--- src/rtl/axi_llc_miss_router.sv ---
// LLC routing stage: buffers one looked-up descriptor and steers it to the hit or miss
// pipeline using the tag result and the miss-counter ordering verdict; keeps perf counters.
module axi_llc_miss_router #(
    parameter int unsigned IdWidth      = 4,
    parameter int unsigned PayloadWidth = 64,
    parameter int unsigned PerfCntWidth = 32
) (
    input  logic                    clk_i,
    input  logic                    rst_i,
    input  logic                    desc_valid_i,
    output logic                    desc_ready_o,
    input  logic [IdWidth-1:0]      desc_id_i,
    input  logic                    desc_rw_i,
    input  logic                    desc_miss_i,
    input  logic [PayloadWidth-1:0] desc_payload_i,
    output logic                    hit_valid_o,
    input  logic                    hit_ready_i,
    output logic [IdWidth-1:0]      hit_id_o,
    output logic                    hit_rw_o,
    output logic [PayloadWidth-1:0] hit_payload_o,
    output logic                    miss_valid_o,
    input  logic                    miss_ready_i,
    output logic [IdWidth-1:0]      miss_id_o,
    output logic                    miss_rw_o,
    output logic [PayloadWidth-1:0] miss_payload_o,
    output logic [IdWidth-1:0]      cnt_up_id_o,
    output logic                    cnt_up_rw_o,
    output logic                    cnt_up_valid_o,
    input  logic                    to_miss_i,
    input  logic                    stall_i,
    input  logic                    done_valid_i,
    input  logic [IdWidth-1:0]      done_id_i,
    input  logic                    done_rw_i,
    output logic [IdWidth-1:0]      cnt_down_id_o,
    output logic                    cnt_down_rw_o,
    output logic                    cnt_down_valid_o,
    input  logic                    perf_clear_i,
    output logic [PerfCntWidth-1:0] perf_hit_o,
    output logic [PerfCntWidth-1:0] perf_miss_o,
    output logic [PerfCntWidth-1:0] perf_forced_o
);

    function automatic logic [PerfCntWidth-1:0] sat_inc(input logic [PerfCntWidth-1:0] v);
        if (&v) begin
            return v;
        end else begin
            return v + {{(PerfCntWidth-1){1'b0}}, 1'b1};
        end
    endfunction

    logic                    s_valid_q, s_valid_d;
    logic [IdWidth-1:0]      s_id_q, s_id_d;
    logic                    s_rw_q, s_rw_d;
    logic                    s_miss_q, s_miss_d;
    logic [PayloadWidth-1:0] s_payload_q, s_payload_d;

    logic                    hit_valid_q, hit_valid_d;
    logic [IdWidth-1:0]      hit_id_q, hit_id_d;
    logic                    hit_rw_q, hit_rw_d;
    logic [PayloadWidth-1:0] hit_payload_q, hit_payload_d;

    logic                    miss_valid_q, miss_valid_d;
    logic [IdWidth-1:0]      miss_id_q, miss_id_d;
    logic                    miss_rw_q, miss_rw_d;
    logic [PayloadWidth-1:0] miss_payload_q, miss_payload_d;

    logic                    down_valid_q, down_valid_d;
    logic [IdWidth-1:0]      down_id_q, down_id_d;
    logic                    down_rw_q, down_rw_d;

    logic [PerfCntWidth-1:0] perf_hit_q, perf_hit_d;
    logic [PerfCntWidth-1:0] perf_miss_q, perf_miss_d;
    logic [PerfCntWidth-1:0] perf_forced_q, perf_forced_d;

    logic route_miss_s, hit_free_s, miss_free_s;
    logic hit_fire_s, miss_fire_s, s_fire_s, load_s;

    // Routing decision and handshakes; the verdict for S arrives combinationally via to_miss_i.
    always_comb begin
        route_miss_s = s_miss_q | to_miss_i;
        hit_free_s   = ~hit_valid_q | hit_ready_i;
        miss_free_s  = ~miss_valid_q | miss_ready_i;
        hit_fire_s   = s_valid_q & ~route_miss_s & hit_free_s;
        miss_fire_s  = s_valid_q & route_miss_s & miss_free_s & ~stall_i;
        s_fire_s     = hit_fire_s | miss_fire_s;
        load_s       = desc_valid_i & (~s_valid_q | s_fire_s);
    end

    assign desc_ready_o   = ~s_valid_q | s_fire_s;
    assign cnt_up_id_o    = s_id_q;
    assign cnt_up_rw_o    = s_rw_q;
    assign cnt_up_valid_o = miss_fire_s;

    // Next state of the input entry and both output registers.
    always_comb begin
        s_valid_d      = s_valid_q;
        s_id_d         = s_id_q;
        s_rw_d         = s_rw_q;
        s_miss_d       = s_miss_q;
        s_payload_d    = s_payload_q;
        hit_valid_d    = hit_valid_q;
        hit_id_d       = hit_id_q;
        hit_rw_d       = hit_rw_q;
        hit_payload_d  = hit_payload_q;
        miss_valid_d   = miss_valid_q;
        miss_id_d      = miss_id_q;
        miss_rw_d      = miss_rw_q;
        miss_payload_d = miss_payload_q;

        if (load_s) begin
            s_valid_d   = 1'b1;
            s_id_d      = desc_id_i;
            s_rw_d      = desc_rw_i;
            s_miss_d    = desc_miss_i;
            s_payload_d = desc_payload_i;
        end else if (s_fire_s) begin
            s_valid_d = 1'b0;
        end else begin
            s_valid_d = s_valid_q;
        end

        if (hit_fire_s) begin
            hit_valid_d   = 1'b1;
            hit_id_d      = s_id_q;
            hit_rw_d      = s_rw_q;
            hit_payload_d = s_payload_q;
        end else if (hit_ready_i) begin
            hit_valid_d = 1'b0;
        end else begin
            hit_valid_d = hit_valid_q;
        end

        if (miss_fire_s) begin
            miss_valid_d   = 1'b1;
            miss_id_d      = s_id_q;
            miss_rw_d      = s_rw_q;
            miss_payload_d = s_payload_q;
        end else if (miss_ready_i) begin
            miss_valid_d = 1'b0;
        end else begin
            miss_valid_d = miss_valid_q;
        end
    end

    // Count-down is a straight one-cycle copy of done, so no beat can be lost.
    always_comb begin
        down_valid_d = done_valid_i;
        down_id_d    = done_id_i;
        down_rw_d    = done_rw_i;
    end

    // Saturating perf counters; clear wins over increment.
    always_comb begin
        perf_hit_d    = perf_hit_q;
        perf_miss_d   = perf_miss_q;
        perf_forced_d = perf_forced_q;
        if (perf_clear_i) begin
            perf_hit_d    = {PerfCntWidth{1'b0}};
            perf_miss_d   = {PerfCntWidth{1'b0}};
            perf_forced_d = {PerfCntWidth{1'b0}};
        end else begin
            if (hit_fire_s) begin
                perf_hit_d = sat_inc(perf_hit_q);
            end else begin
                perf_hit_d = perf_hit_q;
            end
            if (miss_fire_s & s_miss_q) begin
                perf_miss_d = sat_inc(perf_miss_q);
            end else begin
                perf_miss_d = perf_miss_q;
            end
            if (miss_fire_s & ~s_miss_q) begin
                perf_forced_d = sat_inc(perf_forced_q);
            end else begin
                perf_forced_d = perf_forced_q;
            end
        end
    end

    // State registers; reset discards any descriptor in flight.
    always_ff @(posedge clk_i or posedge rst_i) begin
        if (rst_i) begin
            s_valid_q      <= 1'b0;
            s_id_q         <= {IdWidth{1'b0}};
            s_rw_q         <= 1'b0;
            s_miss_q       <= 1'b0;
            s_payload_q    <= {PayloadWidth{1'b0}};
            hit_valid_q    <= 1'b0;
            hit_id_q       <= {IdWidth{1'b0}};
            hit_rw_q       <= 1'b0;
            hit_payload_q  <= {PayloadWidth{1'b0}};
            miss_valid_q   <= 1'b0;
            miss_id_q      <= {IdWidth{1'b0}};
            miss_rw_q      <= 1'b0;
            miss_payload_q <= {PayloadWidth{1'b0}};
            down_valid_q   <= 1'b0;
            down_id_q      <= {IdWidth{1'b0}};
            down_rw_q      <= 1'b0;
            perf_hit_q     <= {PerfCntWidth{1'b0}};
            perf_miss_q    <= {PerfCntWidth{1'b0}};
            perf_forced_q  <= {PerfCntWidth{1'b0}};
        end else begin
            s_valid_q      <= s_valid_d;
            s_id_q         <= s_id_d;
            s_rw_q         <= s_rw_d;
            s_miss_q       <= s_miss_d;
            s_payload_q    <= s_payload_d;
            hit_valid_q    <= hit_valid_d;
            hit_id_q       <= hit_id_d;
            hit_rw_q       <= hit_rw_d;
            hit_payload_q  <= hit_payload_d;
            miss_valid_q   <= miss_valid_d;
            miss_id_q      <= miss_id_d;
            miss_rw_q      <= miss_rw_d;
            miss_payload_q <= miss_payload_d;
            down_valid_q   <= down_valid_d;
            down_id_q      <= down_id_d;
            down_rw_q      <= down_rw_d;
            perf_hit_q     <= perf_hit_d;
            perf_miss_q    <= perf_miss_d;
            perf_forced_q  <= perf_forced_d;
        end
    end

    assign hit_valid_o      = hit_valid_q;
    assign hit_id_o         = hit_id_q;
    assign hit_rw_o         = hit_rw_q;
    assign hit_payload_o    = hit_payload_q;
    assign miss_valid_o     = miss_valid_q;
    assign miss_id_o        = miss_id_q;
    assign miss_rw_o        = miss_rw_q;
    assign miss_payload_o   = miss_payload_q;
    assign cnt_down_valid_o = down_valid_q;
    assign cnt_down_id_o    = down_id_q;
    assign cnt_down_rw_o    = down_rw_q;
    assign perf_hit_o       = perf_hit_q;
    assign perf_miss_o      = perf_miss_q;
    assign perf_forced_o    = perf_forced_q;

endmodule
--- config.mk ---
export PLATFORM = asap7
export DESIGN_NAME = axi_llc_miss_router
export DESIGN_NICKNAME = d
export VERILOG_FILES = /design/src/rtl/axi_llc_miss_router.sv
export SDC_FILE = /design/constraint.sdc
export NUM_CORES = 1
export LEC_CHECK = 0
export BUFFER_PORTS_ARGS = -buffer_cell BUFx2_ASAP7_75t_R
export CORE_MARGIN = 1
export CORE_UTILIZATION = 57
export CORNER = WC
export DETAILED_ROUTE_END_ITERATION = 6
export GPL_TIMING_DRIVEN = 0
export HOLD_SLACK_MARGIN = 15.0
export PLACE_DENSITY_LB_ADDON = 0.25
export SYNTH_ARGS = -nofsm -noshare
export SYNTH_HDL_FRONTEND = slang
export SYNTH_SLANG_ARGS = --single-unit
export TNS_END_PERCENT = 1
--- constraint.sdc ---
# times in ps, capacitances in fF
create_clock -name clk_i -period 2130 [get_ports clk_i]
set_clock_uncertainty 15 [all_clocks]
set_input_delay 426 -clock clk_i [delete_from_list [all_inputs] [get_ports clk_i]]
set_output_delay 426 -clock clk_i [all_outputs]
set_load 1 [all_outputs]
## Word-level counts from Yosys, hierarchy flattened

Cells that the tools add are included.

| storage, ports and cells | value |
|---|---|
| flip-flop bits (word level) | 313 |
| word-level logic and storage cells | 71 |

| cells by class | value |
|---|---|
| bitwise gates (word level) | 19 |
| add/sub/neg operators | 3 |
| reductions and logical operators | 12 |
| muxes and demuxes | 15 |
| equality and inequality tests | 3 |

Operators with widths:

| kind | number |
|---|---|
| 2-to-1 mux 32 bit | 9 |
| adder 32 x 1 -> 32 bit (second input constant) | 3 |
| AND reduction 32 bit | 3 |
| nonzero test 2 bit | 6 |
| bitwise AND 1 bit | 8 |
| 2-to-1 mux 1 bit | 6 |
| != test 2 bit (second input constant) | 3 |
| inverter 1 bit | 6 |
| AND reduction 2 bit | 3 |
| bitwise OR 1 bit | 5 |

## Longest topological paths before layout

Gate-level depths: netlist of run 1.

| depth | value |
|---|---|
| depth after elaboration | 8 |
| mapped depth | 8 |

## Worst setup path before layout of run 1

Ideal clock, no wire load.

| timing | value |
|---|---|
| kind | in2out |
| start | in stall_i |
| end | out cnt_up_valid_o |
| cell stages on the path | 5 |
| path slack | 1008.6 ps |
| path buffers | 2 |
| arrival time | 680.4 ps |
| cells stage by stage | OR2x2 -> AO221x1 -> INVx1 -> BUFx2 -> BUFx2 |

| between the ends | value |
|---|---|
| longest elaborated chain between the ends | 2 |

Ends and longest elaborated chain:

| element | line | text |
|---|---|---|
| start, declared | 30 | `input logic stall_i,` |
| inverter 1 bit | 84 | `miss_fire_s = s_valid_q & route_miss_s & miss_free_s & ~stall_i;` |
| bitwise AND 1 bit | 84 |  |
| end, declared | 28 | `output logic cnt_up_valid_o,` |

Every way passes these cells.

## Worst setup path in the final report of run 1

Ends and elaborated chain as after synthesis.

==> results of run 1 <==
## worst paths after layout
kind / startpoint / end / cells after the start / slack [ps]
worst max-delay path: stall_i / cnt_up_valid_o / 7 / 878
worst min-delay path: perf_hit_o[19] / perf_hit_o[19] / 1 / 77
worst max register to register: perf_miss_o[2] / perf_miss_o[1] / 8 / 1525
worst min register to register: perf_hit_o[19] / perf_hit_o[19] / 1 / 77
max in group asynchronous: rst_i / s_payload_q[52] / 5 / 1623
min in group asynchronous: rst_i / s_payload_q[22] / 2 / 280
## power by group through the flow
stage	logic, mW	registers, mW	clock network, mW
6_report	0.178	0.217	0.116
5_1_grt	0.187	0.219	0.121
2_1_floorplan	0.124	0.218	0
3_5_place_dp	0.178	0.219	0
4_1_cts	0.179	0.217	0.116
3_3_place_gp	0.174	0.222	0
## synth_stat cells
| cell | n |
|---|---|
| OAI22x1 | 2 |
| XNOR2x2 | 7 |
| BUFx2 | 105 |
| NOR3x1 | 8 |
| AND3x2 | 1 |
| AND2x2 | 12 |
| AOI211x1 | 6 |
| AOI221x1 | 3 |
| AND5x1 | 3 |
| INVx1 | 259 |
| AND4x1 | 11 |
| NOR2x1 | 19 |
| OR5x2 | 5 |
| OR4x1 | 36 |
| NAND3x1 | 1 |
| NOR3x2 | 1 |
| OR5x1 | 16 |
| AO21x1 | 30 |
| AOI21x1 | 13 |
| AND3x1 | 36 |
| OR3x1 | 56 |
| OA211x2 | 35 |
| NAND2x1 | 218 |
| BUFx6f | 1 |
| BUFx3 | 2 |
| DFFASRHQNx1 | 313 |
| AO31x2 | 7 |
| OR2x2 | 17 |
| OA31x2 | 3 |
| OAI21x1 | 41 |
| OA21x2 | 216 |
| TIEHIx1 | 1 |
| OR4x2 | 6 |
| AO221x1 | 1 |
## layout make-up
type	instances	area, um^2	area share
flip-flops and latches	313	119	0.431
multi-input cells	810	82.1	0.298
repair buffers	341	27.1	0.0985
tie cells	313	13.7	0.0498
inverters	259	11.4	0.0413
clock buffers	66	9.91	0.0360
plain buffers	108	7.98	0.0290
well taps	144	4.20	0.0153
clock inverters	2	0.146	0.000530
## kinds of logic after synthesis
kind of cell | share of synthesized area
compound gates | 0.179
xor+xnor | 0.00510
buf+inv | 0.0877
flops | 0.539
other cells | 0.000199
simple gates | 0.189
## metrics by stage
step	TNS (ps)	cell area [um^2]	hold slack (ps)	worst slack, ps	utilization
6_report	0	275	76.6	878	0.722
5_1_grt	0	275	80.5	867	0.722
4_1_cts	0	275	76.3	882	0.722
3_5_place_dp	0	265	76.1	883	0.696
3_3_place_gp	-75636	262	73.9	-255	0.688
2_1_floorplan	0	234	68.6	162	-
## registers in the layout, indices dropped and copies added (netlist names), 4 cells and up
signal,count
cnt_down_id_o,4
cnt_up_id_o,4
hit_id_o,4
hit_payload_o,64
miss_id_o,4
miss_payload_o,64
perf_forced_o,32
perf_hit_o,32
perf_miss_o,32
s_payload_q,64
## metal layers
layer	wire [um]	global-route usage
M2	1690	0.311
M4	768	0.0394
M7	0	0
M3	2570	0.273
M6	0	0
M5	251	0.0416
==> metrics.txt, run 1 <==
Final HPWL DP 3.94 mm; die area 469 um^2; Core Region 381 um^2; fillcell total 1972; Die Ht 21.6 um; Slowest-stage cell, CP BUFx2; arrival time worst endpoint 811 ps; post-CTS resize count 0; I/O pins 333; crit path time final 1252 ps; commonest non-fill, non-tap cell in the layout BUFx2; Sw Ratio 0.318; synthesis-stage register bit count 313; most frequent CP cell BUFx2; fin nets 2269; fin cells 2356; Layout Area Growth over Synthesis 25.0%; fin. max-slew vios 0; Worst-Skew Late Latency 147 ps; WP data required 1689 ps; crit path max fanout 10; most frequent cells in the layout BUFx2, DFFASRHQNx1, TIEHIx1; Final ANT Viol Nets 0; Inserted Clock Buffers 39; Post-Syn Area 220 um^2; internal power 0.346 mW; Sink Count 313; P_leak 2800 nW; All-Layer GR Usage 0.135; Port Buffers 332; row cnt 72; Synth top area share 0.539; Total Power 0.511 mW; first drt pass iteration count 4; Fin. Hold Viols 0; CTS tree built; RD Place Congestion 0.597; Psw 0.162 mW; cell family with most CP delay buffers and inverters; Setup Crit Path Kind in -> out; global route overflow 0; part of the power in registers 0.424; unrepaired setup endpoints after global routing false; yosys warns 1; clock buffer depth 3; Via-to-Cell Ratio 7.10; startpoint types input pin; first-pass GRT wire length 8.01 mm; post-synthesis sequential area ratio 0.539; share of layout cells above drive strength 1 0.374; slowest stage delay, CP 74 ps; slew margin rel. 0.645; Netlist cell types 34; HP Class reg -> reg; Synth area leaders DFFASRHQNx1, OA21x2, NAND2x1; dpl cells 2288; biggest area consumer among synthesized cells DFFASRHQNx1; status complete, no violations; PwrDens 1860 nW/um^2; Worst-path clk slew 21 ps; Post-CTS Setup Bufs 0; drt wl/cell 2.24 um; # DRC 0; number of global-route vias before repair 15069; Crit. End Element primary output; Comb pwr share 0.349; Iter 0 DRT Violations 395; final WL 5.28 mm; root buffer cell BUFx4; Die W 21.6 um; crit path cell chain BUFx2, OR2x2, AO221x1, INVx1, BUFx2, BUFx2, BUFx2; period utilization 0.588; ant diodes 0; worst-margin pin slew 114 ps; Post-CTS Hold Fix Bufs 0; Syn Area/Cell 0.148 um^2; final setup vio count 0; Clock power frac 0.226; initial core utilization 0.578; H-tree Lvls 2; f_max 799 MHz; Synth Instances 1491; VDD IR-drop max 0.825 mV; DR vias 16725; largest net degree at the start of global routing 42; CP Buf/Inv Count 5; Max Cap Violations 0
No activity file was read; power rests on OpenSTA's default activity.
==> inputs of run 2 (changes only) <==
Settings changed: ABC_AREA from default to 1, CORE_UTILIZATION 57 to 52.
Clock period 2130 ps to 1150 ps, I/O delays scaled along.
==> run 2 against run 1 <==
Net effect:
- synthesized cell count increased by 25%
- design area grew 12%
- sequential power grew 82%
- worst hold slack worse by 10 ps
- largest power group unchanged
- die area increased by 24%
- synthesized area rose by 16%
- clock power grew 64%
- non-clock buffer count fell by 35
- cell count is 15% higher
- combinational power grew 94%
- global-route usage down 1.3 points
==> metrics.txt, run 2 <==
Worst-Skew Late Latency 130 ps (was 147 ps); fin nets 2619 (was 2269); VDD IR-drop max 1.56 mV (was 0.825 mV); startpoint types flip-flop (was input pin); status complete, no violations (unchanged); unrepaired setup endpoints after global routing false (unchanged); Compound-Gate Fraction of Synth Area 0.154 (was 0.179); post-synthesis sequential area ratio 0.467 (was 0.539); root buffer cell BUFx8 (was BUFx4); RD Place Congestion 0.574 (was 0.597); crit path max fanout 10 (unchanged); # DRC 0 (unchanged); Post-Syn Area 254 um^2 (was 220 um^2); Max Cap Violations 0 (unchanged); Post-synth top cells INVx1, DFFASRHQNx1, NOR2x1 (was DFFASRHQNx1, INVx1, NAND2x1); global route overflow 0 (unchanged); drt wl/cell 2.17 um (was 2.24 um); slew margin rel. 0.552 (was 0.645); Layout Area Growth over Synthesis 20.8% (was 25.0%); fin cells 2710 (was 2356); DR vias 17850 (was 16725); fillcell total 2600 (was 1972); Crit. End Element primary output (unchanged); share of layout cells above drive strength 1 0.212 (was 0.374); Fin. Hold Viols 0 (unchanged); fin. max-slew vios 0 (unchanged); clock buffer depth 3 (unchanged); Port Buffers 331 (was 332); number of global-route vias before repair 16980 (was 15069); H-tree Lvls 1 (was 2); initial core utilization 0.527 (was 0.578); worst-margin pin slew 143 ps (was 114 ps); yosys warns 1 (unchanged); Final ANT Viol Nets 0 (unchanged); crit path time final 810 ps; Post-CTS Setup Bufs 0 (unchanged); commonest non-fill, non-tap cell in the layout BUFx2 (unchanged); CP Buf/Inv Count 3 (was 5); crit path cell chain NAND2x1, NAND2x1, NOR2x1, BUFx2, BUFx2, BUFx2 (was BUFx2, OR2x2, AO221x1, INVx1, BUFx2, BUFx2, BUFx2); ys async rst share 1.00 (unchanged); Syn Area/Cell 0.136 um^2 (was 0.148 um^2); f_max 1230 MHz; most frequent cells in the layout BUFx2, INVx1, DFFASRHQNx1, TIEHIx1, NOR2x1 (was BUFx2, DFFASRHQNx1, TIEHIx1); first-pass GRT wire length 9.17 mm (was 8.01 mm); HP Class reg -> reg (unchanged); synthesis-stage register bit count 313 (unchanged); row cnt 81 (was 72); CTS tree built (unchanged); Adder-Cell Fraction of Synth Area 0 (unchanged); most numerous cell in the Yosys netlist INVx1 (was DFFASRHQNx1); Synth area leaders DFFASRHQNx1, NOR2x1, NAND2x1 (was DFFASRHQNx1, OA21x2, NAND2x1); final setup vio count 0 (unchanged); Final HPWL DP 4.70 mm (was 3.94 mm); Worst-path clk slew 26 ps (was 21 ps); final WL 5.89 mm (was 5.28 mm); Iter 0 DRT Violations 314 (was 395); Die W 24.1 um (was 21.6 um); largest family of logic cells by synthesized area simple AND/OR/NAND/NOR gates (unchanged); Via-to-Cell Ratio 6.59 (was 7.10); largest net degree at the start of global routing 51 (was 42); Core Region 483 um^2 (was 381 um^2); Die Ht 24.1 um (was 21.6 um); die area 582 um^2 (was 469 um^2); first drt pass iteration count 4 (unchanged); dpl cells 2676 (was 2288); P_leak 3000 nW (was 2800 nW); xor-xnor portion of the synthesized cell area 0.0284 (was 0.00510); Slowest-stage cell, CP DFFASRHQNx1 (was BUFx2); Post-CTS Hold Fix Bufs 0 (unchanged); All-Layer GR Usage 0.121 (was 0.135); arrival time worst endpoint 565 ps (was 811 ps); most frequent CP cell BUFx2 (unchanged); Synth Instances 1864 (was 1491); cell family with most CP delay buffers and inverters (unchanged); PwrDens 3030 nW/um^2 (was 1860 nW/um^2); ant diodes 0 (unchanged); post-CTS resize count 0 (unchanged); Setup Crit Path Kind reg -> out (was in -> out); Inserted Clock Buffers 19 (was 39); Main synth FF type DFFASRHQNx1 (unchanged); slowest stage delay, CP 119 ps (was 74 ps); Fin Hold WS 66.2 ps (was 76.6 ps); Sink Count 313 (unchanged); Netlist cell types 27 (was 34); Synth top area share 0.467 (was 0.539); simple-gate share of the synthesized area 0.265 (was 0.189); biggest area consumer among synthesized cells DFFASRHQNx1 (unchanged); I/O pins 333 (unchanged); period utilization 0.704; Total Power 0.930 mW (was 0.511 mW); WP data required 905 ps (was 1689 ps)
[run 2: path summary, 6_finish.rpt]
kind                            cells past startpoint                end              from  slack (ps)
max in group asynchronous                           4    s_payload_q[21]             rst_i         822
worst max-delay path                                6     cnt_up_valid_o          s_miss_q         340
worst min-delay path                                1    s_payload_q[45]   s_payload_q[45]          66
worst max register to register                      9  perf_forced_o[28]  perf_forced_o[0]         552
worst min register to register                      1    s_payload_q[45]   s_payload_q[45]          66
min in group asynchronous                           2   cnt_down_id_o[0]             rst_i         105
[run 2: layer usage]
| layer | up-vias | track usage | wire length (um) |
|---|---|---|---|
| M1 | 6665 | - | - |
| M2 | 9770 | 0.272 | 2000 |
| M3 | 1206 | 0.254 | 2950 |
| M4 | 209 | 0.0473 | 759 |
| M5 | 0 | 0.0207 | 180 |
| M6 | 0 | 0 | 0 |
| M7 | - | 0 | 0 |
[run 2: per-stage QoR]
| step | worst slack [ps] | TNS [ps] | utilization | area, um^2 |
|---|---|---|---|---|
| after floorplan | 155 | 0 | - | 268 |
| after global placement | -103 | -25790 | 0.615 | 297 |
| after detailed placement | 336 | 0 | 0.620 | 300 |
| after CTS | 326 | 0 | 0.636 | 307 |
| after global routing | 302 | 0 | 0.636 | 307 |
| final | 340 | 0 | 0.636 | 307 |
[run 2: area by class of cell]
type | instances | area [um^2] | share of cell area
Buffer | 76 | 5.96 | 0.0194
Clock buffer | 23 | 6.42 | 0.0209
Clock inverter | 11 | 1.27 | 0.00413
Inverter | 358 | 15.8 | 0.0516
Multi-Input combinational cell | 1116 | 114 | 0.371
Sequential cell | 313 | 119 | 0.386
Tap cell | 162 | 4.72 | 0.0154
Tie cell | 313 | 13.7 | 0.0446
Timing Repair Buffer | 338 | 26.8 | 0.0874
[run 2: logic make-up after synthesis]
kind of cell,Yosys count
AOI/OAI and AO/OA,370
xor gates and xnor gates,45
buffers and inverters,434
DFF,313
other,1
and+or+nand+nor,701
[run 2: power by group]
group / leakage (nW) / internal (mW) / switching, mW
logic: 2170 / 0.153 / 0.190
registers: 666 / 0.329 / 0.0652
clock network: 156 / 0.0963 / 0.0939
==> inputs of run 3 (changes only) <==
Settings changed: CORE_UTILIZATION 52 to 58.
Clock period 1150 ps to 830 ps, I/O delays scaled along.
==> run 3 against run 2 <==
Net effect:
- cell count rose by 1.3%
- worst hold slack got worse by 36 ps
- combinational power rose by 38%
- first-iteration DRC count rose by 26%
- highest routed layer unchanged
- routed wire length fell by 0.56%
- largest power group unchanged
- die area fell by 9.5%
- flip-flop and latch count did not move
==> metrics.txt, run 3 (synthesis results as in run 2) <==
Core Region 434 um^2 (was 483 um^2); Iter 0 DRT Violations 395 (was 314); status complete, no violations (unchanged); initial core utilization 0.585 (was 0.527); worst-margin pin slew 190 ps (was 143 ps); arrival time worst endpoint 585 ps (was 565 ps); All-Layer GR Usage 0.134 (was 0.121); fillcell total 2213 (was 2600); f_max 1310 MHz; largest net degree at the start of global routing 89 (was 51); unrepaired setup endpoints after global routing false (unchanged); Final ANT Viol Nets 0 (unchanged); Fin. Hold Viols 0 (unchanged); Max Cap Violations 0 (unchanged); min-delay src done_valid_i (was s_payload_q[45]); origin of the critical flop-to-flop path s_miss_q (was perf_forced_o[0]); Critical Path Source s_miss_q (unchanged); # DRC 0 (unchanged); M4 Use GR 0.0537 (was 0.0473); P_leak 3020 nW (was 3000 nW); final WL 5.86 mm (was 5.89 mm); crit path cell chain NAND2x1, NAND2x1, NOR2x1, BUFx2, BUFx2, BUFx2 (unchanged); number of global-route vias before repair 17218 (was 16980); first drt pass iteration count 4 (unchanged); critical path depth 6 (unchanged); Slowest-stage cell, CP DFFASRHQNx1 (unchanged); CP Buf/Inv Count 3 (unchanged); r2r setup slk 226 ps (was 552 ps); crit path time final 766 ps; final setup vio count 0 (unchanged); Worst Setup Slack, final 64.2 ps (was 340 ps); post-CTS resize count 0 (unchanged); M2 usage 0.294 (was 0.272); VDD IR-drop max 1.92 mV (was 1.56 mV); fin. max-slew vios 0 (unchanged); slew margin rel. 0.408 (was 0.552); period utilization 0.923; Post-CTS Hold Fix Bufs 6 (was 0); HP Class in -> reg (was reg -> reg); most frequent CP cell BUFx2 (unchanged); Layout Area Growth over Synthesis 21.7% (was 20.8%); startpoint types flip-flop (unchanged); Die W 22.9 um (was 24.1 um); ant diodes 0 (unchanged); RD Place Congestion 0.588 (was 0.574); I/O pins 333 (unchanged); cell family with most CP delay buffers and inverters (unchanged); WP data required 649 ps (was 905 ps); worst reg-to-reg path cell count 9 (unchanged); Setup Crit Path Kind reg -> out (unchanged); Sink Count 313 (unchanged); Final HPWL DP 4.55 mm (was 4.70 mm); slowest stage delay, CP 118 ps (was 119 ps); worst r2r dst s_payload_q[7] (was perf_forced_o[28]); Via-to-Cell Ratio 6.64 (was 6.59); M3 Use GR 0.280 (was 0.254); dpl ws 156 ps (was 336 ps); first-pass GRT wire length 9.14 mm (was 9.17 mm); Crit. End Element primary output (unchanged); crit path to cnt_up_valid_o (unchanged); Worst-path clk slew 24 ps (was 26 ps); commonest non-fill, non-tap cell in the layout BUFx2 (unchanged); share of layout cells above drive strength 1 0.225 (was 0.212); most frequent cells in the layout BUFx2, INVx1, DFFASRHQNx1, TIEHIx1, NOR2x1 (unchanged); fin nets 2647 (was 2619); H-tree Lvls 2 (was 1); root buffer cell BUFx4 (was BUFx8); Inserted Clock Buffers 41 (was 19); Post-CTS Setup Bufs 0 (unchanged); PwrDens 4330 nW/um^2 (was 3030 nW/um^2); Die Ht 22.9 um (was 24.1 um); crit path max fanout 10 (unchanged); drt wl/cell 2.13 um (was 2.17 um); CTS tree built (unchanged); DR vias 18210 (was 17850); row cnt 77 (was 81); setup tns final 0 ps (unchanged); Port Buffers 331 (unchanged); die area 526 um^2 (was 582 um^2); Worst-Skew Late Latency 147 ps (was 130 ps); global routing's busiest layer M2 (unchanged); clock buffer depth 3 (unchanged); global route overflow 0 (unchanged)
run 3: cell types whose count changed in the layout (fill, tap and decap cells not counted), moves of 2 or more:
cell	before	now
INVx4	6	2
BUFx8	5	44
BUFx10	2	8
BUFx2	390	409
INVx5	3	1
BUFx4	0	5
BUFx16f	19	0
run 3: worst min path at each step:
stage,to,slack (ps),depth (start not counted)
CTS,cnt_down_rw_o,21,2
finish,cnt_down_valid_o,31,2
detailed placement,s_payload_q[23],67,1
floorplan,cnt_up_id_o[0],64,1
global placement,s_payload_q[59],67,1
global route,cnt_down_id_o[2],15,2
run 3: final cells by class:
type	count	area, um^2	area share
inverter	358	15.9	0.0514
clock buffer	66	10.5	0.0339
tap	154	4.49	0.0145
multi-input combinational	1116	114	0.368
tie	313	13.7	0.0442
sequential	313	119	0.383
timing repair buffer	344	26.2	0.0845
buffer	76	5.96	0.0193
clock inverter	4	0.321	0.00104
run 3: metal layers:
| layer | vias up | routed length, um |
|---|---|---|
| M1 | 6735 | - |
| M2 | 9874 | 1900 |
| M3 | 1346 | 2960 |
| M4 | 255 | 808 |
| M5 | 0 | 188 |
| M6 | 0 | 0 |
| M7 | - | 0 |
run 3: stage by stage:
step                       util  cell area, um^2  hold slack, ps  power [mW]  cells
after global routing      0.713              310            15.1        1.39   2744
after floorplan               -              268            64.4       0.870   2176
after detailed placement  0.686              298            67.3        1.03   2664
after CTS                 0.712              309            21.5        1.34   2740
final                     0.713              310            30.7        1.34   2744
after global placement    0.683              297            66.6        1.02   2661
run 3: power by group:
part	switching, mW	total (mW)	internal [mW]
Sequential	0.0909	0.547	0.456
Clock	0.128	0.317	0.189
Combinational	0.263	0.477	0.211
